This design was run with modified .lib files in place of the original ASAP7 PDK's. Gate delays, capacitances and power were changed (see the excerpt below), so these are not the results of the original ASAP7. The PDK's .lef, .gds and wire RC files are unchanged.

===== src/rtl/wildcube_pkg.sv =====
// rtl/wildcube_pkg.sv - shared Wild Cube playfield constants and gap FSM state type
package wildcube_pkg;
   localparam int COORD_W_DEF = 16;
   localparam int SCREEN_W    = 640;
   localparam int SCREEN_H    = 480;
   localparam int PF_X_MIN    = 10;
   localparam int PF_X_MAX    = SCREEN_W - 1 - PF_X_MIN;

   typedef enum logic [1:0] {
      IDLE  = 2'd0,
      RIGHT = 2'd1,
      LEFT  = 2'd2
   } gap_state_t;
endpackage


===== src/rtl/gap_bounce_ctr.sv =====
// rtl/gap_bounce_ctr.sv - per-frame gap mover: bounce FSM, gap position/length, limits
module gap_bounce_ctr
   import wildcube_pkg::*;
#(
   parameter int COORD_W   = COORD_W_DEF,
   parameter int X_MIN     = PF_X_MIN,
   parameter int X_MAX     = PF_X_MAX,
   parameter int GAP_INIT  = 60,
   parameter int SEL_W     = 3,
   parameter int LEN_SHIFT = 5,
   parameter int STEP      = 1
) (
   input  logic               clk,
   input  logic               reset,
   input  logic               frame_tick,
   input  logic               start,
   input  logic               load,
   input  logic               run,
   input  logic [SEL_W-1:0]   gap_sel,
   output logic [COORD_W-1:0] gap_pos,
   output logic [COORD_W-1:0] gap_len,
   output logic               dir_left,
   output logic               bounce
);
   localparam logic [COORD_W:0]   LIM_TOP  = (COORD_W+1)'(X_MAX + 1);
   localparam logic [COORD_W:0]   LO_LIM   = (COORD_W+1)'(X_MIN);
   localparam logic [COORD_W:0]   STEP_E   = (COORD_W+1)'(STEP);
   localparam logic [COORD_W-1:0] POS_INIT = COORD_W'(GAP_INIT);

   gap_state_t         state, state_nx;
   logic [COORD_W-1:0] pos_nx, len_nx, len_tick;
   logic [COORD_W:0]   hi_lim, pos_e, pos_mv;
   logic               bounce_nx;

   assign len_tick = {{(COORD_W-SEL_W){1'b0}}, gap_sel} << LEN_SHIFT;
   assign pos_e    = {1'b0, gap_pos};
   assign dir_left = (state == LEFT);

   always_ff @(posedge clk) begin
      if (reset) begin
         state   <= IDLE;
         gap_pos <= POS_INIT;
         gap_len <= '0;
         bounce  <= 1'b0;
      end else begin
         state   <= state_nx;
         gap_pos <= pos_nx;
         gap_len <= len_nx;
         bounce  <= bounce_nx;
      end
   end

   // Limits follow the length sampled on this tick so a longer gap clamps immediately.
   always_comb begin
      state_nx  = state;
      pos_nx    = gap_pos;
      len_nx    = gap_len;
      bounce_nx = 1'b0;
      hi_lim    = LIM_TOP - {1'b0, gap_len};
      pos_mv    = pos_e;
      if (load) begin
         state_nx = IDLE;
         pos_nx   = POS_INIT;
      end else if (frame_tick) begin
         len_nx = len_tick;
         hi_lim = LIM_TOP - {1'b0, len_tick};
         if (run) begin
            case (state)
               IDLE: if (start) state_nx = RIGHT;
               RIGHT: begin
                  if (pos_e + STEP_E >= hi_lim) begin
                     pos_mv    = hi_lim;
                     state_nx  = LEFT;
                     bounce_nx = 1'b1;
                  end else begin
                     pos_mv = pos_e + STEP_E;
                  end
               end
               LEFT: begin
                  if (pos_e < LO_LIM + STEP_E) begin
                     pos_mv    = LO_LIM;
                     state_nx  = RIGHT;
                     bounce_nx = 1'b1;
                  end else begin
                     pos_mv = pos_e - STEP_E;
                  end
               end
               default: state_nx = IDLE;
            endcase
         end
         if (pos_mv > hi_lim) pos_mv = hi_lim;
         pos_nx = pos_mv[COORD_W-1:0];
      end
   end
endmodule


===== src/rtl/h_line_gap_gen.sv =====
// rtl/h_line_gap_gen.sv - horizontal bar with moving gap; HLINE_HIT_DETECT_EN adds sticky hit flag
module h_line_gap_gen
   import wildcube_pkg::*;
#(
   parameter int COORD_W   = COORD_W_DEF,
   parameter int ROW_TOP   = 178,
   parameter int THICK     = 9,
   parameter int X_MIN     = PF_X_MIN,
   parameter int X_MAX     = PF_X_MAX,
   parameter int GAP_INIT  = 60,
   parameter int SEL_W     = 3,
   parameter int LEN_SHIFT = 5,
   parameter int STEP      = 1
) (
   input  logic               clk,
   input  logic               reset,
   input  logic [COORD_W-1:0] x,
   input  logic [COORD_W-1:0] y,
   input  logic               frame_tick,
   input  logic               start,
   input  logic               load,
   input  logic               run,
   input  logic               flash,
   input  logic [SEL_W-1:0]   gap_sel,
   input  logic               obj,
   output logic               h_line,
   output logic               shape,
   output logic [COORD_W-1:0] gap_pos,
   output logic               dir_left,
   output logic               bounce,
   output logic               hit
);
   localparam logic [COORD_W-1:0] ROW_LO = COORD_W'(ROW_TOP);
   localparam logic [COORD_W-1:0] ROW_HI = COORD_W'(ROW_TOP + THICK - 1);
   localparam logic [COORD_W-1:0] XL     = COORD_W'(X_MIN);
   localparam logic [COORD_W-1:0] XR     = COORD_W'(X_MAX);

   logic [COORD_W-1:0] gap_len;
   logic [COORD_W:0]   gap_end;
   logic               row_hit, left_seg, right_seg, shape_d;

   gap_bounce_ctr #(
      .COORD_W(COORD_W), .X_MIN(X_MIN), .X_MAX(X_MAX), .GAP_INIT(GAP_INIT),
      .SEL_W(SEL_W), .LEN_SHIFT(LEN_SHIFT), .STEP(STEP)
   ) u_ctr (
      .clk(clk), .reset(reset), .frame_tick(frame_tick), .start(start),
      .load(load), .run(run), .gap_sel(gap_sel), .gap_pos(gap_pos),
      .gap_len(gap_len), .dir_left(dir_left), .bounce(bounce)
   );

   assign gap_end   = {1'b0, gap_pos} + {1'b0, gap_len};
   assign row_hit   = (y >= ROW_LO) && (y <= ROW_HI);
   assign left_seg  = (x >= XL) && (x < gap_pos);
   assign right_seg = ({1'b0, x} >= gap_end) && (x <= XR);
   assign shape_d   = row_hit && (left_seg || right_seg);

   always_ff @(posedge clk) begin
      if (reset) begin
         shape  <= 1'b0;
         h_line <= 1'b0;
      end else begin
         shape  <= shape_d;
         h_line <= shape_d && (run || flash);
      end
   end

`ifdef HLINE_HIT_DETECT_EN
   logic hit_r;
   always_ff @(posedge clk) begin
      if (reset || load) hit_r <= 1'b0;
      else if (obj && shape_d && run) hit_r <= 1'b1;
   end
   assign hit = hit_r;
`else
   logic unused_obj;
   assign unused_obj = obj;
   assign hit = 1'b0;
`endif
endmodule

===== config.mk =====
export PLATFORM = asap7
export DESIGN_NAME = h_line_gap_gen
export DESIGN_NICKNAME = d
export VERILOG_FILES = /design/src/rtl/wildcube_pkg.sv /design/src/rtl/gap_bounce_ctr.sv /design/src/rtl/h_line_gap_gen.sv
export SDC_FILE = /design/constraint.sdc
export NUM_CORES = 1
export LEC_CHECK = 0
export BUFFER_PORTS_ARGS = -buffer_cell BUFx4_ASAP7_75t_R
export CORE_MARGIN = 2
export CORE_UTILIZATION = 25
export CORNER = TC
export DETAILED_ROUTE_END_ITERATION = 8
export PLACE_DENSITY = 0.56
export SLEW_MARGIN = 20
export SYNTH_ARGS = -nofsm -noshare
export SYNTH_HDL_FRONTEND = slang
export SYNTH_SLANG_ARGS = --single-unit
export TC_NLDM_LIB_FILES = /design/modified/asap7sc7p5t_AO_RVT_TT_nldm_211120.lib /design/modified/asap7sc7p5t_INVBUF_RVT_TT_nldm_220122.lib /design/modified/asap7sc7p5t_OA_RVT_TT_nldm_211120.lib /design/modified/asap7sc7p5t_SIMPLE_RVT_TT_nldm_211120.lib /design/modified/asap7sc7p5t_SEQ_RVT_TT_nldm_220123.lib

===== constraint.sdc =====
# times in ps, capacitances in fF
create_clock -name clk -period 530 [get_ports clk]
set_input_delay 106 -clock clk [delete_from_list [all_inputs] [get_ports clk]]
set_output_delay 106 -clock clk [all_outputs]
set_load 2 [all_outputs]

===== asap7_excerpts/config.mk =====
# Some lines of asap7/config.mk
# A value set with ?= is a default, which the design's own settings replace.
export DONT_USE_CELLS          = *x1p*_ASAP7* *xp*_ASAP7*
export DONT_USE_CELLS          += SDF* ICG*
export IO_PLACER_H             ?= M4
export IO_PLACER_V             ?= M5
export PLACE_DENSITY ?= 0.60
export MIN_ROUTING_LAYER       ?= M2
export MIN_CLK_ROUTING_LAYER   ?= M4
export MAX_ROUTING_LAYER       ?= M7

===== asap7_excerpts/tech.lef =====
# Some lines of asap7/lef/asap7_tech_1x_201209.lef
LAYER M2
  TYPE ROUTING ;
  DIRECTION HORIZONTAL ;
  WIDTH 0.018 ;
  PITCH 0.045 0.036 ;
END M2
LAYER M3
  TYPE ROUTING ;
  DIRECTION VERTICAL ;
  PITCH 0.036 ;
  WIDTH 0.018 ;
END M3
LAYER M4
  TYPE ROUTING ;
  DIRECTION HORIZONTAL ;
  PITCH 0.048 ;
  WIDTH 0.024 ;
END M4
LAYER M5
  TYPE ROUTING ;
  DIRECTION VERTICAL ;
  PITCH 0.048 ;
  WIDTH 0.024 ;
END M5
LAYER M6
  TYPE ROUTING ;
  DIRECTION HORIZONTAL ;
  PITCH 0.064 ;
  WIDTH 0.032 ;
END M6
LAYER M7
  TYPE ROUTING ;
  DIRECTION VERTICAL ;
  PITCH 0.064 ;
  WIDTH 0.032 ;
  TYPE ROUTING ;
  DIRECTION VERTICAL ;
END M7
# Some lines of asap7/lef/asap7sc7p5t_28_R_1x_220121a.lef
SITE asap7sc7p5t
  CLASS CORE ;
  SIZE 0.054 BY 0.270 ;
END asap7sc7p5t

===== asap7_excerpts/setRC.tcl =====
# Some lines of asap7/setRC.tcl
# kohm/um and fF/um, for estimates until the routed wires are extracted.
set_layer_rc -layer M2 -resistance 4.62311E-02 -capacitance 1.84542E-01
set_layer_rc -layer M3 -resistance 3.63251E-02 -capacitance 1.53955E-01
set_layer_rc -layer M4 -resistance 2.03083E-02 -capacitance 1.89434E-01
set_layer_rc -layer M5 -resistance 1.93005E-02 -capacitance 1.71593E-01
set_layer_rc -layer M6 -resistance 1.18619E-02 -capacitance 1.76146E-01
set_layer_rc -layer M7 -resistance 1.25311E-02 -capacitance 1.47030E-01
set_wire_rc -signal -resistance 3.23151E-02 -capacitance 1.73323E-01
set_wire_rc -clock -resistance 5.13971E-02 -capacitance 1.44549E-01

===== asap7_excerpts/modified/cells.lib =====
/* modified .lib (not the original values) */
/* An excerpt, not the whole library; the values are the modified ones that the flow read. Cells:
   for some kinds of gate, the type with the most total area after synthesis of run 1. It also
   covers part of the worst setup path after synthesis of run 1. Some of that path's arcs have their
   delay table, with only the index points near the path's slews and loads. Of an arc's conditions,
   only those that set its delay on the path are kept. Further tables are examples, with their first
   few index points only. Units and nominal conditions, the same in each file, are given once. Other
   cells, attributes and tables are omitted. */
/* /design/modified/asap7sc7p5t_AO_RVT_TT_nldm_211120.lib (modified) */
library (asap7sc7p5t_AO_RVT_TT_nldm_211120) {
  delay_model : table_lookup;
  capacitive_load_unit (1,ff);
  leakage_power_unit : "1pW";
  time_unit : "1ps";
  voltage_unit : "1V";
  nom_voltage : 0.7;
  lu_table_template (delay_template_7x7_x1) {
    variable_1 : input_net_transition;
    variable_2 : total_output_net_capacitance;
  }
  cell (AO21x1_ASAP7_75t_R) {
    area : 0.08748;
    leakage_power () {
      value : 203.839;
    }
    pin (Y) {
      direction : output;
      function : "(A1 * A2) + (B)";
      timing () {
        related_pin : "A2";
        timing_sense : positive_unate;
        timing_type : combinational;
        cell_rise (delay_template_7x7_x1) {
          index_1 ("20, 40");
          index_2 ("0.72, 1.44");
          values ( \
            "22.9209, 26.4662", \
            "27.2528, 30.8916" \
          );
        }
      }
    }
    pin (A1) {
      direction : input;
      capacitance : 0.528224;
    }
    pin (A2) {
      direction : input;
      capacitance : 0.541519;
    }
    pin (B) {
      direction : input;
      capacitance : 0.5422;
    }
  }
  cell (AO221x2_ASAP7_75t_R) {
    area : 0.16038;
    pin (Y) {
      direction : output;
      function : "(A1 * A2) + (B1 * B2) + (C)";
      timing () {
        related_pin : "B2";
        timing_sense : positive_unate;
        timing_type : combinational;
        when : "(A1 * !A2 * B1 * !C)";
        cell_rise (delay_template_7x7_x1) {
          index_1 ("10, 20, 40");
          index_2 ("2.88, 5.76");
          values ( \
            "36.0915, 43.666", \
            "38.4184, 45.9956", \
            "43.2646, 50.864" \
          );
        }
      }
    }
    pin (A1) {
      direction : input;
      capacitance : 0.447782;
    }
    pin (A2) {
      direction : input;
      capacitance : 0.415277;
    }
    pin (B1) {
      direction : input;
      capacitance : 0.491681;
    }
    pin (B2) {
      direction : input;
      capacitance : 0.46048;
    }
    pin (C) {
      direction : input;
      capacitance : 0.457219;
    }
  }
  cell (AOI22x1_ASAP7_75t_R) {
    area : 0.1458;
    pin (Y) {
      direction : output;
      function : "(!A1 * !B1) + (!A1 * !B2) + (!A2 * !B1) + (!A2 * !B2)";
      timing () {
        related_pin : "B1";
        timing_sense : negative_unate;
        timing_type : combinational;
        when : "(!A1 * A2 * B2)";
        cell_rise (delay_template_7x7_x1) {
          index_1 ("20, 40, 80");
          index_2 ("0.72, 1.44, 2.88");
          values ( \
            "17.9414, 21.0853, 27.1555", \
            "22.4398, 26.0764, 32.8417", \
            "28.6225, 33.3148, 41.3523" \
          );
        }
      }
    }
    pin (A1) {
      direction : input;
      capacitance : 1.01769;
    }
    pin (A2) {
      direction : input;
      capacitance : 1.1452;
    }
    pin (B1) {
      direction : input;
      capacitance : 0.928582;
    }
    pin (B2) {
      direction : input;
      capacitance : 1.06528;
    }
  }
}
/* /design/modified/asap7sc7p5t_INVBUF_RVT_TT_nldm_220122.lib (modified) */
library (asap7sc7p5t_INVBUF_RVT_TT_nldm_211120) {
  lu_table_template (delay_template_7x7_x1) {
    variable_1 : input_net_transition;
    variable_2 : total_output_net_capacitance;
  }
  power_lut_template (power_template_7x7_x1) {
    variable_1 : input_transition_time;
    variable_2 : total_output_net_capacitance;
  }
  cell (BUFx2_ASAP7_75t_R) {
    area : 0.0729;
    leakage_power () {
      value : 106.412;
    }
    pin (Y) {
      direction : output;
      function : "A";
      internal_power () {
        related_pin : "A";
        rise_power (power_template_7x7_x1) {
          index_1 ("5, 10");
          index_2 ("1.44, 2.88");
          values ( \
            "0.180745, 0.189388", \
            "0.176954, 0.18488" \
          );
        }
      }
    }
    pin (A) {
      direction : input;
      capacitance : 0.486194;
    }
  }
  cell (BUFx6f_ASAP7_75t_R) {
    area : 0.1458;
    pin (Y) {
      direction : output;
      function : "A";
      timing () {
        related_pin : "A";
        timing_sense : positive_unate;
        timing_type : combinational;
        cell_rise (delay_template_7x7_x1) {
          index_1 ("10, 20, 40");
          index_2 ("2.88, 5.76, 11.52");
          values ( \
            "12.8075, 14.6924, 18.0141", \
            "15.3859, 17.2631, 20.571", \
            "19.274, 21.2087, 24.553" \
          );
        }
      }
    }
    pin (A) {
      direction : input;
      capacitance : 1.09461;
    }
  }
  cell (INVx1_ASAP7_75t_R) {
    area : 0.04374;
    leakage_power () {
      value : 68.0412;
    }
    pin (Y) {
      direction : output;
      function : "!A";
      timing () {
        related_pin : "A";
        timing_sense : negative_unate;
        timing_type : combinational;
        cell_fall (delay_template_7x7_x1) {
          index_1 ("20, 40");
          index_2 ("1.44, 2.88, 5.76");
          values ( \
            "16.1829, 22.2661, 33.5134", \
            "21.5653, 29.7457, 42.4093" \
          );
        }
      }
    }
    pin (A) {
      direction : input;
      capacitance : 0.564134;
    }
  }
}
/* /design/modified/asap7sc7p5t_OA_RVT_TT_nldm_211120.lib (modified) */
library (asap7sc7p5t_OA_RVT_TT_nldm_211120) {
  lu_table_template (delay_template_7x7_x1) {
    variable_1 : input_net_transition;
    variable_2 : total_output_net_capacitance;
  }
  power_lut_template (power_template_7x7_x1) {
    variable_1 : input_transition_time;
    variable_2 : total_output_net_capacitance;
  }
  cell (OA21x2_ASAP7_75t_R) {
    area : 0.10206;
    leakage_power () {
      value : 156.483;
    }
    pin (Y) {
      direction : output;
      function : "(A1 * B) + (A2 * B)";
      timing () {
        related_pin : "A2";
        timing_sense : positive_unate;
        timing_type : combinational;
        cell_fall (delay_template_7x7_x1) {
          index_1 ("5, 10, 20");
          index_2 ("1.44, 2.88");
          values ( \
            "26.3621, 30.1952", \
            "27.8752, 31.7208", \
            "31.3724, 35.2165" \
          );
        }
      }
      internal_power () {
        related_pin : "B";
        when : "(!A1 * A2)";
        rise_power (power_template_7x7_x1) {
          index_1 ("5, 10");
          index_2 ("1.44, 2.88");
          values ( \
            "0.175065, 0.183525", \
            "0.171332, 0.179537" \
          );
        }
      }
    }
    pin (A1) {
      direction : input;
      capacitance : 0.593512;
    }
    pin (A2) {
      direction : input;
      capacitance : 0.625833;
    }
    pin (B) {
      direction : input;
      capacitance : 0.61274;
    }
  }
  cell (OA31x2_ASAP7_75t_R) {
    area : 0.2187;
    pin (Y) {
      direction : output;
      function : "(A1 * B1) + (A2 * B1) + (A3 * B1)";
      timing () {
        related_pin : "A3";
        timing_sense : positive_unate;
        timing_type : combinational;
        cell_rise (delay_template_7x7_x1) {
          index_1 ("5, 10");
          index_2 ("1.44, 2.88");
          values ( \
            "27.8163, 32.1323", \
            "29.324, 33.6765" \
          );
        }
      }
    }
    pin (A1) {
      direction : input;
      capacitance : 0.943479;
    }
    pin (A2) {
      direction : input;
      capacitance : 0.948359;
    }
    pin (A3) {
      direction : input;
      capacitance : 1.13809;
    }
    pin (B1) {
      direction : input;
      capacitance : 0.536926;
    }
  }
}
/* /design/modified/asap7sc7p5t_SIMPLE_RVT_TT_nldm_211120.lib (modified) */
library (asap7sc7p5t_SIMPLE_RVT_TT_nldm_211120) {
  lu_table_template (delay_template_7x7_x1) {
    variable_1 : input_net_transition;
    variable_2 : total_output_net_capacitance;
  }
  cell (AND2x2_ASAP7_75t_R) {
    area : 0.08748;
    leakage_power () {
      value : 223.181;
    }
    pin (Y) {
      direction : output;
      function : "(A * B)";
      timing () {
        related_pin : "A";
        timing_sense : positive_unate;
        timing_type : combinational;
        cell_rise (delay_template_7x7_x1) {
          index_1 ("5, 10");
          index_2 ("1.44, 2.88, 5.76");
          values ( \
            "16.8746, 19.9862, 25.3924", \
            "17.9264, 21.0287, 26.4557" \
          );
        }
      }
    }
    pin (A) {
      direction : input;
      capacitance : 0.454326;
    }
    pin (B) {
      direction : input;
      capacitance : 0.494743;
    }
  }
  cell (MAJx2_ASAP7_75t_R) {
    area : 0.13122;
    leakage_power () {
      value : 269.398;
    }
    pin (Y) {
      direction : output;
      function : "(A * B) + (A * C) + (B * C)";
      timing () {
        related_pin : "A";
        timing_sense : positive_unate;
        timing_type : combinational;
        cell_rise (delay_template_7x7_x1) {
          index_1 ("5, 10");
          index_2 ("1.44, 2.88");
          values ( \
            "24.8594, 29.2706", \
            "26.5516, 30.9541" \
          );
        }
      }
    }
    pin (A) {
      direction : input;
      capacitance : 0.633475;
    }
    pin (B) {
      direction : input;
      capacitance : 1.19537;
    }
    pin (C) {
      direction : input;
      capacitance : 1.01655;
    }
  }
  cell (NAND2x1_ASAP7_75t_R) {
    area : 0.08748;
    leakage_power () {
      value : 87.5861;
    }
    pin (Y) {
      direction : output;
      function : "(!A) + (!B)";
      timing () {
        related_pin : "A";
        timing_sense : negative_unate;
        timing_type : combinational;
        cell_rise (delay_template_7x7_x1) {
          index_1 ("5, 10, 20");
          index_2 ("0.72, 1.44, 2.88");
          values ( \
            "6.84889, 8.80526, 12.621", \
            "7.98105, 10.0016, 13.8047", \
            "10.3955, 12.378, 16.2281" \
          );
        }
      }
    }
    pin (A) {
      direction : input;
      capacitance : 1.27734;
    }
    pin (B) {
      direction : input;
      capacitance : 1.27753;
    }
  }
  cell (NOR2x1_ASAP7_75t_R) {
    area : 0.08748;
    leakage_power () {
      value : 77.139;
    }
    pin (Y) {
      direction : output;
      function : "(!A * !B)";
      timing () {
        related_pin : "A";
        timing_sense : negative_unate;
        timing_type : combinational;
        cell_rise (delay_template_7x7_x1) {
          index_1 ("5, 10, 20");
          index_2 ("0.72, 1.44, 2.88");
          values ( \
            "10.0658, 13.1087, 19.1032", \
            "11.6966, 14.7635, 20.7891", \
            "14.2857, 17.6984, 23.7564" \
          );
        }
      }
    }
    pin (A) {
      direction : input;
      capacitance : 0.881197;
    }
    pin (B) {
      direction : input;
      capacitance : 0.895118;
    }
  }
  cell (OR4x1_ASAP7_75t_R) {
    area : 0.10206;
    leakage_power () {
      value : 73.7263;
    }
    pin (Y) {
      direction : output;
      function : "(A) + (B) + (C) + (D)";
      timing () {
        related_pin : "A";
        timing_sense : positive_unate;
        timing_type : combinational;
        cell_rise (delay_template_7x7_x1) {
          index_1 ("5, 10");
          index_2 ("0.72, 1.44, 2.88");
          values ( \
            "13.2266, 16.231, 21.9375", \
            "14.8876, 17.8777, 23.5896" \
          );
        }
      }
    }
    pin (A) {
      direction : input;
      capacitance : 0.518672;
    }
    pin (B) {
      direction : input;
      capacitance : 0.480114;
    }
    pin (C) {
      direction : input;
      capacitance : 0.476566;
    }
    pin (D) {
      direction : input;
      capacitance : 0.493492;
    }
  }
  cell (TIELOx1_ASAP7_75t_R) {
    area : 0.04374;
    leakage_power () {
      value : 2.78139;
    }
    pin (L) {
      direction : output;
      function : "0";
    }
  }
  cell (XNOR2x2_ASAP7_75t_R) {
    area : 0.16038;
    leakage_power () {
      value : 215.249;
    }
    pin (Y) {
      direction : output;
      function : "(A * B) + (!A * !B)";
      timing () {
        related_pin : "A";
        timing_sense : positive_unate;
        timing_type : combinational;
        when : "B";
        cell_rise (delay_template_7x7_x1) {
          index_1 ("5, 10");
          index_2 ("1.44, 2.88, 5.76");
          values ( \
            "21.6738, 25.3315, 31.6131", \
            "22.8165, 26.4738, 32.7566" \
          );
        }
      }
    }
    pin (A) {
      direction : input;
      capacitance : 0.992108;
    }
    pin (B) {
      direction : input;
      capacitance : 0.959155;
    }
  }
}
/* /design/modified/asap7sc7p5t_SEQ_RVT_TT_nldm_220123.lib (modified) */
library (asap7sc7p5t_SEQ_RVT_TT_nldm_220123) {
  lu_table_template (delay_template_7x7) {
    variable_1 : input_net_transition;
    variable_2 : total_output_net_capacitance;
  }
  power_lut_template (passive_power_template_7x1) {
    variable_1 : input_transition_time;
  }
  cell (DFFHQNx1_ASAP7_75t_R) {
    area : 0.2916;
    leakage_power () {
      value : 374.471;
    }
    pin (QN) {
      direction : output;
      function : "IQN";
      timing () {
        related_pin : "CLK";
        timing_sense : non_unate;
        timing_type : rising_edge;
        cell_rise (delay_template_7x7) {
          index_1 ("5, 10");
          index_2 ("0.72, 1.44, 2.88");
          values ( \
            "38.915, 42.9596, 49.5468", \
            "40.3474, 44.3965, 50.9851" \
          );
        }
      }
    }
    pin (CLK) {
      direction : input;
      capacitance : 0.417768;
      internal_power () {
        when : "(!D * !QN)";
        fall_power (passive_power_template_7x1) {
          index_1 ("5, 10");
          values ( \
            "0.447593, 0.444916" \
          );
        }
      }
    }
    pin (D) {
      direction : input;
      capacitance : 0.491763;
    }
    ff (IQN,IQNN) {
      clocked_on : "CLK";
      next_state : "!D";
    }
  }
}

Results with the modified .lib:
### The excerpt's cells in the synthesized netlist of run 1

Cells by type:

| cell | number | area (µm²) |
|---|---|---|
| DFFHQNx1 | 18 | 5.249 |
| OA21x2 | 26 | 2.654 |
| BUFx2 | 30 | 2.187 |
| AO21x1 | 24 | 2.100 |
| NAND2x1 | 22 | 1.925 |
| INVx1 | 39 | 1.706 |
| AND2x2 | 18 | 1.575 |
| NOR2x1 | 15 | 1.312 |
| OR4x1 | 10 | 1.021 |
| XNOR2x2 | 6 | 0.962 |
| MAJx2 | 5 | 0.656 |
| OA31x2 | 2 | 0.437 |
| AOI22x1 | 2 | 0.292 |
| BUFx6f | 2 | 0.292 |
| AO221x2 | 1 | 0.160 |
| TIELOx1 | 1 | 0.044 |
| other types (25) | 128 | 16.038 |
| all cells | 349 | 38.608 |

### Slew, load and delay along the worst setup path after synthesis of run 1

No wires, ideal clock.

| launch | value |
|---|---|
| kind | in2reg |
| arrival at the input port | 106.0 ps |

Arcs:

| cell | arc | edges | slew at the input (ps) | fanout | load capacitance (fF) | arc delay (ps) | arrival at the output (ps) |
|---|---|---|---|---|---|---|---|
| BUFx2 | A->Y | rise->rise | 0.0 | 10 | 6.91 | 21.1 | 127.1 |
| INVx1 | A->Y | rise->fall | 26.4 | 5 | 2.86 | 24.6 | 151.7 |
| AO21x1 | A2->Y | fall->fall | 29.5 | 2 | 1.64 | 31.9 | 183.6 |
| OA21x2 | A2->Y | fall->fall | 17.4 | 1 | 0.52 | 28.0 | 211.6 |
| OA33x2 | A2->Y | fall->fall | 9.3 | 6 | 3.00 | 51.1 | 262.7 |
| AO21x2 | A2->Y | fall->fall | 25.1 | 5 | 4.80 | 39.7 | 302.5 |
| AOI22x1 | B1->Y | fall->rise | 24.3 | 2 | 1.97 | 24.5 | 326.9 |
| AO31x2 | A1->Y | rise->rise | 32.0 | 2 | 1.25 | 29.6 | 356.5 |
| AO221x2 | B2->Y | rise->rise | 13.7 | 6 | 3.17 | 37.7 | 394.2 |
| AO21x1 | A2->Y | rise->rise | 24.5 | 1 | 1.09 | 25.7 | 420.0 |
| BUFx6f | A->Y | rise->rise | 15.6 | 6 | 5.06 | 15.7 | 435.6 |
| OA31x2 | A3->Y | rise->rise | 9.2 | 1 | 0.49 | 26.2 | 461.8 |

| end of the path | value |
|---|---|
| arrival time | 461.8 ps |
| required time | 513.2 ps |
| slack | 51.3 ps |

Results with the modified .lib:
==> flow_results.org, run 1 <==
** Clock tree
- Post-CTS resize count :: 0
- Buffers added to address setup during post-CTS repair amount to 0.
- Clock tree from TritonCTS :: built
- Clock-pin slew was measured on the worst setup and hold paths at 16 ps.
- Clock sink count :: 18
- Root Buffer Master :: BUFx4_ASAP7_75t_R
- Hold buffer count at CTS :: 0
- CTS Buffer Depth :: 2
- Clock insertion delay at the later pin of the skew report :: 40 ps
- Total CTS buffers :: 3
- In this run the number of H-tree levels came out at 1.

** STA
- Worst slew margin :: a little under 70%
- On the final layout, the worst hold slack is slightly above 80 ps.
- The number of endpoints with negative hold slack in the final report was 0.
- Setup total negative slack on the finished layout was measured at 0 ps.
- Final Critical Period :: 479.0 ps
- Setup-violating endpoint count in the final report :: 0
- RSZ-0062 raised after global routing :: false
- Peak Freq :: 2088 MHz
- Layout Skew :: 1.639 ps
- The number of max-slew violations in the final report is 0.
- For the pin with the worst max-slew slack, the measured transition is 101.8 ps.
- Fraction of the cycle the final worst path needs :: between 90% and 100%

** Yosys
- The cell count after synthesis came out at ~350.
- Count of distinct cell types in the synthesized netlist :: 41
- For this run, asynchronously set or reset flops after synthesis account for 0%.
- Post-synthesis share of cell area spent on full adders, half adders and majority gates :: 2.757%
- Simple logic cell fraction of the synthesized area :: 28.59%
- Most used DFF post-synth :: DFFHQNx1_ASAP7_75t_R
- After synthesis, the mean cell area works out to around 0.11 µm².
- The synthesized netlist devotes 39.50% of its cell area to compound gates.
- Synth Warn # :: 1
- The mapped netlist covers just under 40 µm².
- Fraction of the yosys area taken by sequential cells :: approximately 14%
- The synthesized design contains 18 register bits.
- Of the total synthesized cell area, the portion taken by XOR and XNOR cells is 4.154%.
- After synthesis, the largest family of logic cells by area is compound AO/OA/AOI/OAI gates.

** GRT
- Global routing consumed, on the M4 layer, 1.901% of the routing resources.
- M3 Use GR :: under 10%
- Aggregate global-route resource usage :: 4.857%
- M2 routing resource usage after global routing :: 11.42%
- The global routing stage identified its most utilized layer as M2.
- The first global-routing pass estimated 1662 µm of wire.
- Residual overflow from global routing :: 0
- Entering global routing, the biggest net connects 17 pins.
- Number of global-route vias before repair :: 3,208

** Power and ir drop
- IR analysis of the VDD net gives a maximum drop of 0.6452 mV.
- Per report_power, the clock group accounts for a little under a quarter of the total.
- Of the total power, combinational logic draws a little over two fifths.
- Part of the total power dissipated in sequential elements :: between 30 and 40%
- Pleak :: roughly 50 nW
- Of the total power, the share spent switching nets is between 30% and 40%.
- Power spread over the standard cell area amounts to between 2000 and 2500 nW/µm².
- Internal power :: 0.06542 mW
- In this run the power spent charging and discharging nets is between 0.03 and 0.04 mW.

** Drt
- The first routing iteration left 82 violations.
- Total DRC errors in the routed layout :: 0
- Vias/cell :: 7.290
- Total length of routed wires :: 1118 µm
- After detailed routing, the average wire length per cell comes to 2.315 µm.
- The count of nets left with antenna violations once routing finished came out at 0.
- Across all layers, the routed design uses 3,521 vias.
- The pre-antenna-repair detailed-routing pass consisted of 4 iterations.

** Worst setup path
- The worst setup path is launched from a flop.
- The worst setup path is captured at a flop.
- Worst Setup SP :: u_ctr.gap_pos[3]
- On the worst path, the slowest cell contributes a delay of between 60 and 70 ps.
- The critical path is of the flop to flop type.
- Data on the critical path arrives at its endpoint at 511 ps.
- STA puts the critical path data required time at 562 ps.
- Critical path buffers and inverters :: 0
- Maximum fanout count along the critical path :: 6
- Among all stages on the critical path, the largest delay is contributed by OR5x1_ASAP7_75t_R.
- Cell class contributing the biggest share of worst-path delay :: compound AO/OA/AOI/OAI gates
- Startpoint of the worst-slack reg-to-reg timing path :: u_ctr.gap_pos[3]
- Ordered list of cells on the worst path :: OR5x1 > OR3x2 > AO21x1 > AO32x1 > OR5x1 > OA211x2 > AOI21x1 > AO221x2 > AO21x1 > OA31x2

** Die
- Starting density of the core :: between 20% and 30%
- The floorplan has 45 rows.
- IO Count :: 64
- The die covers 269.8 µm².
- Chip Width :: 16.43 µm
- The die is 16.43 µm tall.
- In this run the standard cell core region covers ~150 µm².

** Worst hold path
- The path class of the tightest hold or removal check is flop to flop.
- Worst Min Path Start :: u_ctr.gap_len[5]

** Placed design
- Total of buffers placed on input and output ports :: 55
- Placer's final routability congestion estimate :: 0.5801
- The HPWL after detailed placement is ~910 µm.

** Job
- The tool flagged a number of max-cap violations equal to 0.

** Final layout
- Antenna diodes :: 0
- For this run, the share of the core covered by cells in the final layout is 30.61%.
- The net count of the finished layout is 440.
- Filler cells :: 743
- Area growth, synth to finish :: 19.11%
- Most frequent standard cell in the layout excluding fill and tap cells :: BUFx4_ASAP7_75t_R
- In the final layout, the share of cells above drive strength 1 is 42.49%.
- The top cell types in the final layout, fill and taps aside, are 58 x BUFx4_ASAP7_75t_R, 39 x INVx1_ASAP7_75t_R, 26 x OA21x2_ASAP7_75t_R.

** Run status
- The run finished with clean final reports.
cells in the mapped netlist (9+ instances only):
cell type | instances | area (µm²)
AND2x2_ASAP7_75t_R | 18 | 1.575
AND3x1_ASAP7_75t_R | 10 | 0.8748
AND4x1_ASAP7_75t_R | 13 | 1.327
AO21x1_ASAP7_75t_R | 24 | 2.100
AO221x1_ASAP7_75t_R | 9 | 1.312
BUFx2_ASAP7_75t_R | 30 | 2.187
DFFHQNx1_ASAP7_75t_R | 18 | 5.249
INVx1_ASAP7_75t_R | 39 | 1.706
NAND2x1_ASAP7_75t_R | 22 | 1.925
NOR2x1_ASAP7_75t_R | 15 | 1.312
OA211x2_ASAP7_75t_R | 13 | 1.516
OA21x2_ASAP7_75t_R | 26 | 2.654
OAI21x1_ASAP7_75t_R | 10 | 1.166
OR3x1_ASAP7_75t_R | 11 | 0.9623
OR4x1_ASAP7_75t_R | 10 | 1.021
power groups by stage:
stage / sequential, mW / combinational (mW) / clock, mW
finish: 0.0339 / 0.0422 / 0.0238
global route: 0.0340 / 0.0441 / 0.0252
CTS: 0.0340 / 0.0422 / 0.0239
detailed placement: 0.0350 / 0.0421 / 0
global placement: 0.0350 / 0.0419 / 0
floorplan: 0.0343 / 0.0300 / 0
area by class of cell:
| class | instances | area, µm² | share of cell area (%) |
|---|---|---|---|
| Clock buffer | 3 | 0.3062 | 0.6658 |
| Inverter | 39 | 1.706 | 3.710 |
| Multi-Input combinational cell | 257 | 28.96 | 62.97 |
| Sequential cell | 18 | 5.249 | 11.41 |
| Tap cell | 90 | 2.624 | 5.707 |
| Tie cell | 7 | 0.3062 | 0.6658 |
| Timing Repair Buffer | 69 | 6.838 | 14.87 |
metrics by stage:
stage                     setup slack (ps)  power [mW]  area, µm²  std cells
after floorplan                      51.32     0.06423      38.87        355
after global placement               21.79     0.07686      45.68        480
after detailed placement             18.95     0.07712      45.68        480
after CTS                            50.97      0.1001      45.99        483
after global routing                 38.82      0.1034      45.99        483
final                                51.01     0.09997      45.99        483
tightest hold or removal path, cell delays in order, from the launching register on:
cell                  delay [ps]
DFFHQNx1_ASAP7_75t_R          49
NAND2x1_ASAP7_75t_R            7
OA211x2_ASAP7_75t_R           35
state kept, by name, indices dropped and copies added, names as in the netlist:
register and cells:
u_ctr.gap_len 3, u_ctr.gap_pos 10, h_line 1, u_ctr.state 2, shape 1, u_ctr.bounce 1
layer usage:
layer	up-vias	wire length, µm
M5	2	27
M4	34	139
M1	1346	-
M3	243	490
M2	1894	459
M6	2	0
M7	-	1
kinds of logic (layout without fill, tap and decap cells):
kind of cell,after synthesis,after routing
AO/OA/AOI/OAI,122,122
AND/OR/NAND/NOR,118,118
buffers and inverters,73,111
flip-flops,18,18
XOR/XNOR,10,10
adder cells (fa/ha/maj),7,7
other,1,7
final timing paths:
check	cells after the start	end	slack, ps
min reg2reg	2	u_ctr.gap_len[5]	81
max	10	u_ctr.gap_pos[1]	51
min	2	u_ctr.gap_len[5]	81
max reg2reg	10	u_ctr.gap_pos[1]	51
(Power assumes the default switching activity.)
==> run 2: changes to the inputs <==
--- a/config.mk
+++ b/config.mk
@@ -5,12 +5,13 @@
 export SDC_FILE = /design/constraint.sdc
 export NUM_CORES = 1
 export LEC_CHECK = 0
-export BUFFER_PORTS_ARGS = -buffer_cell BUFx4_ASAP7_75t_R
+export BUFFER_PORTS_ARGS = -buffer_cell BUFx2_ASAP7_75t_R
 export CORE_MARGIN = 2
-export CORE_UTILIZATION = 25
+export CORE_UTILIZATION = 45
 export CORNER = TC
 export DETAILED_ROUTE_END_ITERATION = 8
-export PLACE_DENSITY = 0.56
+export PLACE_DENSITY = 0.8
+export SETUP_SLACK_MARGIN = 30.0
 export SLEW_MARGIN = 20
 export SYNTH_ARGS = -nofsm -noshare
 export SYNTH_HDL_FRONTEND = slang
Results with the modified .lib:
==> flow_results.org, run 2 (synthesis results as in run 1) <==
** Worst setup path
- Startpoint of the worst-slack reg-to-reg timing path :: u_ctr.gap_pos[2]
- For this design, the slowest cell found on the critical path is DFFHQNx1_ASAP7_75t_R.
- Worst Setup SP :: u_ctr.gap_pos[2]
- Cell class contributing the biggest share of worst-path delay :: compound AO/OA/AOI/OAI gates
- Among the stages of the critical path, the cell type that occurs most often is OA211x2_ASAP7_75t_R.
- The worst setup path is captured at a flop.
- Register-to-register setup slack :: 52 ps (about the same)
- The critical-path maximum fanout was 13 (+7).
- The worst setup path is of the flop to flop kind.
- Arrival time worst endpoint :: 505 ps (-5 ps)
- Cells on worst reg2reg path :: 11 (+1)
- Endpoint of the worst-slack reg-to-reg timing path :: u_ctr.gap_pos[1]
- Required time of the critical path :: 557 ps (-5 ps)
- Ordered list of cells on the worst path :: BUFx3 > NOR3x1 > AND5x1 > OA211x2 > OA21x2 > OR5x1 > OA211x2 > AOI21x1 > AO221x2 > AO21x1 > OA31x2
- The maximum cell stage delay along the critical path was 48 ps (-14 ps).
- STA classifies the critical path startpoint as a flop.
- The number of buffer and inverter stages on the critical path came to 1 (+1).

** Final layout
- The number of inserted diodes came to 0 (unchanged).
- Leaving out fill and tap cells, the most frequent cells in the layout are 58 x BUFx2_ASAP7_75t_R, 39 x INVx1_ASAP7_75t_R, 26 x OA21x2_ASAP7_75t_R.
- Filler cells :: 462 (-38%)
- Final-stage net count :: 440 (unchanged)
- The non-filler instance count after layout is 460 (-4.8%).
- The share of final-layout standard cells stronger than drive strength 1 was 42.64% (+0.15 points).
- The largest registers in the layout are u_ctr.gap_pos: 10 flops, u_ctr.gap_len: 3 flops, u_ctr.state: 2 flops.
- Most frequent standard cell in the layout excluding fill and tap cells :: BUFx2_ASAP7_75t_R
- Compared with the post-synthesis result, the final layout area differs by 13.37%.
- The flip-flop count of the largest register, all copies and words added is 10 (unchanged).
- Largest register by flop count :: u_ctr.gap_pos
- Final Core Density :: 53.51% (+23 points)

** Drt
- Antenna violation net count after detailed routing :: 0 (unchanged)
- Overall via count from detail_route :: 3,581 (+1.7%)
- The starting DRC count in detailed routing was 58 (-29%).
- Wire length per cell after detailed routing :: 2.209 µm (-4.6%)
- The sum of M3 wire segment lengths after detailed routing came to 478 µm (-2.4%).
- The wire length on M4 was 144 µm (+3.6%).
- The routed via count divided by cell count came to 7.785 (+6.8%).
- The number of iterations in the first detailed-routing pass is 4 (unchanged).
- Total length of routed wires :: 1016 µm (-9.1%)
- Routed length on M2 :: 373 µm (-19%)
- Total DRC errors in the routed layout :: 0 (unchanged)

** STA
- The relative slew slack was 66.78% (-1.4 points).
- The final critical-path share of the clock period was 90.22% (-0.15 points).
- Layout Skew :: 2.845 ps (+1.206 ps)
- The slew of the pin with the lowest slew margin was 106.3 ps (+4.511 ps).
- RSZ-0062 raised after global routing :: false
- Final count of pins violating max slew :: 0 (unchanged)
- The post-layout minimum cycle time was 478.2 ps (-0.8144 ps).
- Setup-violating endpoint count in the final report :: 0 (unchanged)
- Final hold viol count :: 0 (unchanged)
- Post-Route Setup TNS :: 0 ps (unchanged)
- The maximum operating frequency came to 2091 MHz (+0.17%).

** Die
- The initial cell density of the core is 47.20% (+22 points).
- The placeable core area is 81.79 µm² (-46%).
- Overall die height :: 13.26 µm (-19%)
- IO Count :: 64 (unchanged)
- Full die area :: 175.9 µm² (-35%)
- Chip Width :: 13.26 µm (-19%)
- Std cell rows :: 33 (-27%)

** Placed design
- The number of placed instances, taps included is 456 (-5.0%).
- Total of buffers placed on input and output ports :: 55 (unchanged)
- The weighted congestion reported at the end of routability-driven placement came to 0.5749 (-0.90%).
- The detailed placement HPWL is 813 µm (-11%).

** Clock tree
- Root Buffer Master :: BUFx2_ASAP7_75t_R
- H-tree depth :: 1 (unchanged)
- Clock sink count :: 18 (unchanged)
- The count of cells resized by post-cts repair is 0 (unchanged).
- The clock transition at the registers of the reported paths is 25 ps (+8 ps).
- CTS Buffer Depth :: 2 (unchanged)
- Hold buffer count at CTS :: 0 (unchanged)
- TritonCTS built the clock tree.
- Number of setup buffers added after CTS :: 0 (unchanged)
- The CTS buffer count came to 3 (unchanged).
- Clock insertion delay at the later pin of the skew report :: 35 ps (-5 ps)

** Worst hold path
- The worst hold path terminates at u_ctr.gap_len[5].
- The number of cells traversed by the worst hold path came to 2 (unchanged).
- In this run the most critical hold path is launched from u_ctr.gap_len[5].
- In this run the worst hold path is classified as flop to flop.

** Power and ir drop
- The total power divided by cell area was 2240 nW/µm² (+3.0%).
- Worst ir drop on vdd :: 0.7718 mV (+20%)
- Pleak :: 47.27 nW (-5.5%)

** Job
- The max-capacitance violation count was 0 (unchanged).

** GRT
- Residual overflow from global routing :: 0 (unchanged)
- Aggregate global-route resource usage :: 6.593% (+1.7 points)
- Maximum number of pins on one net before global-route repair :: 17 (unchanged)
- Number of global-route vias before repair :: 3,141 (-2.1%)
- Global-route wire length before repair :: 1566 µm (-5.8%)

** Run status
- The flow ran to the end, and the final reports show no timing, DRC or antenna violations.
run 2: cell types whose count changed in the layout (fill, tap and decap cells not counted):
| cell | previous run | this run |
|---|---|---|
| BUFx4_ASAP7_75t_R | 58 | 0 |
| BUFx8_ASAP7_75t_R | 0 | 1 |
| BUFx2_ASAP7_75t_R | 0 | 58 |
run 2: area by class of cell:
| type | count | area (µm²) | share of cell area (%) |
|---|---|---|---|
| Multi-Input combinational cell | 257 | 28.96 | 66.16 |
| Clock buffer | 4 | 0.3937 | 0.8994 |
| Sequential cell | 18 | 5.249 | 11.99 |
| Timing Repair Buffer | 69 | 5.234 | 11.96 |
| Tie cell | 7 | 0.3062 | 0.6995 |
| Inverter | 39 | 1.706 | 3.897 |
| Tap cell | 66 | 1.925 | 4.397 |
run 2: worst register-to-register path: stages (launching register included):
cell	delay, ps
DFFHQNx1_ASAP7_75t_R	48
BUFx3_ASAP7_75t_R	26
NOR3x1_ASAP7_75t_R	35
AND5x1_ASAP7_75t_R	44
OA211x2_ASAP7_75t_R	48
OA21x2_ASAP7_75t_R	33
OR5x1_ASAP7_75t_R	44
OA211x2_ASAP7_75t_R	46
AOI21x1_ASAP7_75t_R	20
AO221x2_ASAP7_75t_R	36
AO21x1_ASAP7_75t_R	46
OA31x2_ASAP7_75t_R	43
run 2: worst max-delay path by stage:
stage | slack [ps] | to | depth (start not counted)
floorplan | 51 | u_ctr.gap_pos[1] | 12
global route | 43 | u_ctr.gap_pos[1] | 11
detailed placement | 31 | u_ctr.gap_pos[1] | 11
finish | 52 | u_ctr.gap_pos[1] | 11
global placement | 33 | u_ctr.gap_pos[1] | 11
CTS | 60 | u_ctr.gap_pos[1] | 11
run 2: through the flow:
step           hold slack [ps]  setup WS (ps)  instance area (µm²)  total power [mW]
4_1_cts                  80.16          59.90                43.77           0.09754
2_1_floorplan            77.38          51.32                38.87           0.06423
3_3_place_gp             79.59          33.11                43.38           0.07309
5_1_grt                  81.84          43.42                43.77            0.1013
3_5_place_dp             79.68          30.58                43.38           0.07355
6_report                 79.96          51.82                43.77           0.09803
run 2: per-layer routing:
layer | global-route usage, % | share of wire (%)
M2 | 15.31 | 37
M6 | 0 | 0
M5 | 1.003 | 1.9
M4 | 2.116 | 14
M7 | 0 | 0
M3 | 13.33 | 47
run 2: where the power goes:
part | switching (mW) | internal [mW]
Clock | 0.0128 | 0.0127
Sequential | 0.00172 | 0.0321
Combinational | 0.0197 | 0.0190
Total | 0.0342 | 0.0638
==> run 3: changes to the inputs <==
==> constraint.sdc (replaced) <==
# times in ps, capacitances in fF
create_clock -name clk -period 490 [get_ports clk]
set_input_delay 98 -clock clk [delete_from_list [all_inputs] [get_ports clk]]
set_output_delay 98 -clock clk [all_outputs]
set_load 2 [all_outputs]
Results with the modified .lib:
==> flow_results.org, run 3 (synthesis results as in run 1) <==
** Placed design
- Placed cell area :: 43.99 µm² (+1.4%)
- The detailed placement HPWL came to 830.1 µm (+2.1%).
- Total of buffers placed on input and output ports :: 55 (unchanged)
- Setup WS pre-CTS :: -1.936 ps (-32.52 ps)
- Placer's final routability congestion estimate :: 0.5852 (+1.8%)
- The number of placed instances, taps included was 462 (+1.3%).

** Worst hold path
- The path with the worst hold slack has its endpoint at u_ctr.gap_len[5].
- The number of cells traversed by the worst hold path is 2 (unchanged).
- The startpoint identified for the worst hold timing path is u_ctr.gap_len[5].
- The worst hold path belongs to the class flop to flop.

** Worst setup path
- Arrival time worst endpoint :: 483 ps (-23 ps)
- Endpoint of the worst-slack reg-to-reg timing path :: u_ctr.gap_pos[7]
- The slack of the worst reg-to-reg path came to 32 ps (-20 ps).
- The critical-path maximum fanout came to 5 (-8).
- Worst Setup SP :: u_ctr.gap_pos[4]
- The logic depth of the worst register-to-register path came to 11 (unchanged).
- Worst Setup Start Kind :: flop
- In this run the critical register-to-register path is launched from u_ctr.gap_pos[4].
- Worst setup EP type :: flop
- The critical path required time is 515 ps (-42 ps).
- Category of the most critical setup path :: flop to flop

** Job
- The max-capacitance violation count came to 0 (unchanged).

** Power and ir drop
- Pleak :: 50.24 nW (+6.3%)
- The total power after layout came to 0.09993 mW (+1.9%).
- The maximum vdd ir drop came to 0.7819 mV (+1.3%).
- The total power divided by cell area came to 2195 nW/µm² (-2.0%).

** Clock tree
- H-tree depth :: 1 (unchanged)
- The CTS buffer count was 3 (unchanged).
- TritonCTS built the clock tree.
- In this run the clock root is driven by a BUFx2_ASAP7_75t_R.
- Clock transition time at the flip-flop clock pins of the worst setup and hold paths :: 24 ps (about the same)
- CTS Buffer Depth :: 2 (unchanged)
- Hold buffer count at CTS :: 0 (unchanged)
- Clock insertion delay at the later pin of the skew report :: 34 ps (about the same)
- The number of clock sinks seen by CTS is 18 (unchanged).

** STA
- Worst Hold Margin :: 79.97 ps (+0.002800 ps)
- Fraction of the cycle the final worst path needs :: 93.44% (+3.2 points)
- The number of max-slew violations in the final report was 0 (unchanged).
- The worst clock skew on the final layout came to 2.421 ps (-0.4240 ps).
- Peak Freq :: 2184 MHz (+4.4%)
- The number of setup violations in the final report came to 0 (unchanged).
- The relative slew slack came to 67.83% (+1.1 points).
- The slew of the pin with the lowest slew margin is 102.9 ps (-3.375 ps).
- Final Critical Period :: 457.9 ps (-20.31 ps)
- The least setup slack across all paths after layout is 32.13 ps (-19.69 ps).
- The number of endpoints with negative hold slack in the final report came to 0 (unchanged).
- RSZ-0062 raised after global routing :: false

** Drt
- The routed wire length is 1034 µm (+1.8%).
- The routed via count divided by cell count is 7.454 (-4.3%).
- M3 WL :: 501 µm (+4.8%)
- The number of iterations in the first detailed-routing pass is 4 (unchanged).
- Total DRC errors in the routed layout :: 0 (unchanged)
- Number of violations reported at the end of detailed-routing iteration 0 :: 71 (+22%)
- Overall via count from detail_route :: 3,533 (-1.3%)
- The routed length per instance was 2.181 µm (-1.2%).
- Routed length on M2 :: 365 µm (-2.1%)
- Routed wire length on M4 :: 147 µm (+2.1%)
- The number of routed nets with antenna violations was 0 (unchanged).

** Die
- Chip Width :: 13.26 µm (unchanged)
- The placeable core area was 81.79 µm² (unchanged).
- Starting density of the core :: 47.20% (unchanged)
- The boundary pin count came to 64 (unchanged).
- Overall die height :: 13.26 µm (unchanged)
- Std cell rows :: 33 (unchanged)
- The area enclosed by the die boundary was 175.9 µm² (unchanged).

** Final layout
- Relative to the synthesized area, the layout overhead comes to 17.90%.
- The share of final-layout standard cells stronger than drive strength 1 came to 46.32% (+3.7 points).
- Most frequent standard cell in the layout excluding fill and tap cells :: BUFx2_ASAP7_75t_R
- The footprint of the multi-input gates is 29.42 µm² (+1.6%).
- The register area is 5.249 µm² (unchanged).
- Largest register FFs :: 10 (unchanged)
- The count of filler cells inserted in the layout was 454 (-1.7%).
- Non-filler instance count after layout :: 474 (+3.0%)
- Top library cells by usage in the layout, fill and taps aside :: 58 x BUFx2_ASAP7_75t_R, 38 x INVx1_ASAP7_75t_R, 27 x BUFx3_ASAP7_75t_R
- The largest registers in the layout are u_ctr.gap_pos: 10 flops, u_ctr.gap_len: 3 flops, u_ctr.state: 2 flops.
- The area of all placed cells without fillers is 45.52 µm² (+4.0%).
- Ranked by flip-flop count, first place goes to u_ctr.gap_pos.
- Final-stage net count :: 455 (+3.4%)
- Antenna diodes :: 0 (unchanged)

** GRT
- Residual overflow from global routing :: 0 (unchanged)
- Maximum number of pins on one net before global-route repair :: 17 (unchanged)
- Aggregate global-route resource usage :: 6.814% (+0.22 points)
- The number of global-route vias before repair was 3,196 (+1.8%).
- The wire length of the first global-routing pass is 1599 µm (+2.1%).

** Run status
- The flow ran to the end, and the final reports show no timing, DRC or antenna violations.
==> run 3: through the flow <==
stage          TNS, ps  utilization (%)
6_report             0            55.65
5_1_grt              0            55.65
4_1_cts              0            54.56
3_5_place_dp    -1.936            53.78
3_3_place_gp         0            53.78
2_1_floorplan        0                -
==> run 3: cell type report <==
| type | instances | share of cell area (%) |
|---|---|---|
| multi-input combinational | 257 | 64.64 |
| timing repair buffer | 84 | 14.64 |
| sequential | 18 | 11.53 |
| tap | 66 | 4.228 |
| inverter | 39 | 3.812 |
| tie | 7 | 0.6726 |
| clock buffer | 3 | 0.4805 |
==> run 3: worst max-delay path by stage <==
stage,to,slack (ps),depth (start not counted)
final,u_ctr.gap_pos[7],32,11
after global routing,u_ctr.gap_pos[7],28,11
after CTS,u_ctr.gap_pos[7],32,12
after detailed placement,u_ctr.gap_pos[1],-2,11
after global placement,u_ctr.gap_pos[1],4,11
after floorplan,u_ctr.gap_pos[1],32,13
==> run 3: power by group <==
group / internal (mW) / leakage (nW) / switching [mW]
Combinational: 0.0218 / 43.6 / 0.0222
Clock: 0.00670 / 0.160 / 0.0130
Sequential: 0.0347 / 6.44 / 0.00148
Total: 0.0632 / 50.2 / 0.0367
==> run 3: routing by layer <==
| metal | GRT usage [%] | up-vias | share of wire (%) |
|---|---|---|---|
| M2 | 16.18 | 1824 | 35 |
| M4 | 2.004 | 29 | 14 |
| M6 | 0 | 0 | 0 |
| M5 | 0.9576 | 0 | 1.8 |
| M7 | 0 | - | 0 |
| M1 | - | 1376 | - |
| M3 | 13.67 | 304 | 48 |
==> run 3: critical path: stages (launching register included) <==
cell                  delay, ps
DFFHQNx1_ASAP7_75t_R         46
OR5x1_ASAP7_75t_R            59
OR3x2_ASAP7_75t_R            45
OA21x2_ASAP7_75t_R           30
OA33x2_ASAP7_75t_R           54
AO21x2_ASAP7_75t_R           42
AOI22x1_ASAP7_75t_R          27
AO31x2_ASAP7_75t_R           30
AO221x2_ASAP7_75t_R          36
BUFx3_ASAP7_75t_R            18
AO221x1_ASAP7_75t_R          30
OA211x2_ASAP7_75t_R          30
==> run 3: repair_timing <==
item,CTS,global route
setup endpoints to repair,7,6
gates cloned,0,0
pin swaps,2,9
gates resized for setup,3,4
hold endpoints to repair,0,0
setup buffers,2,7
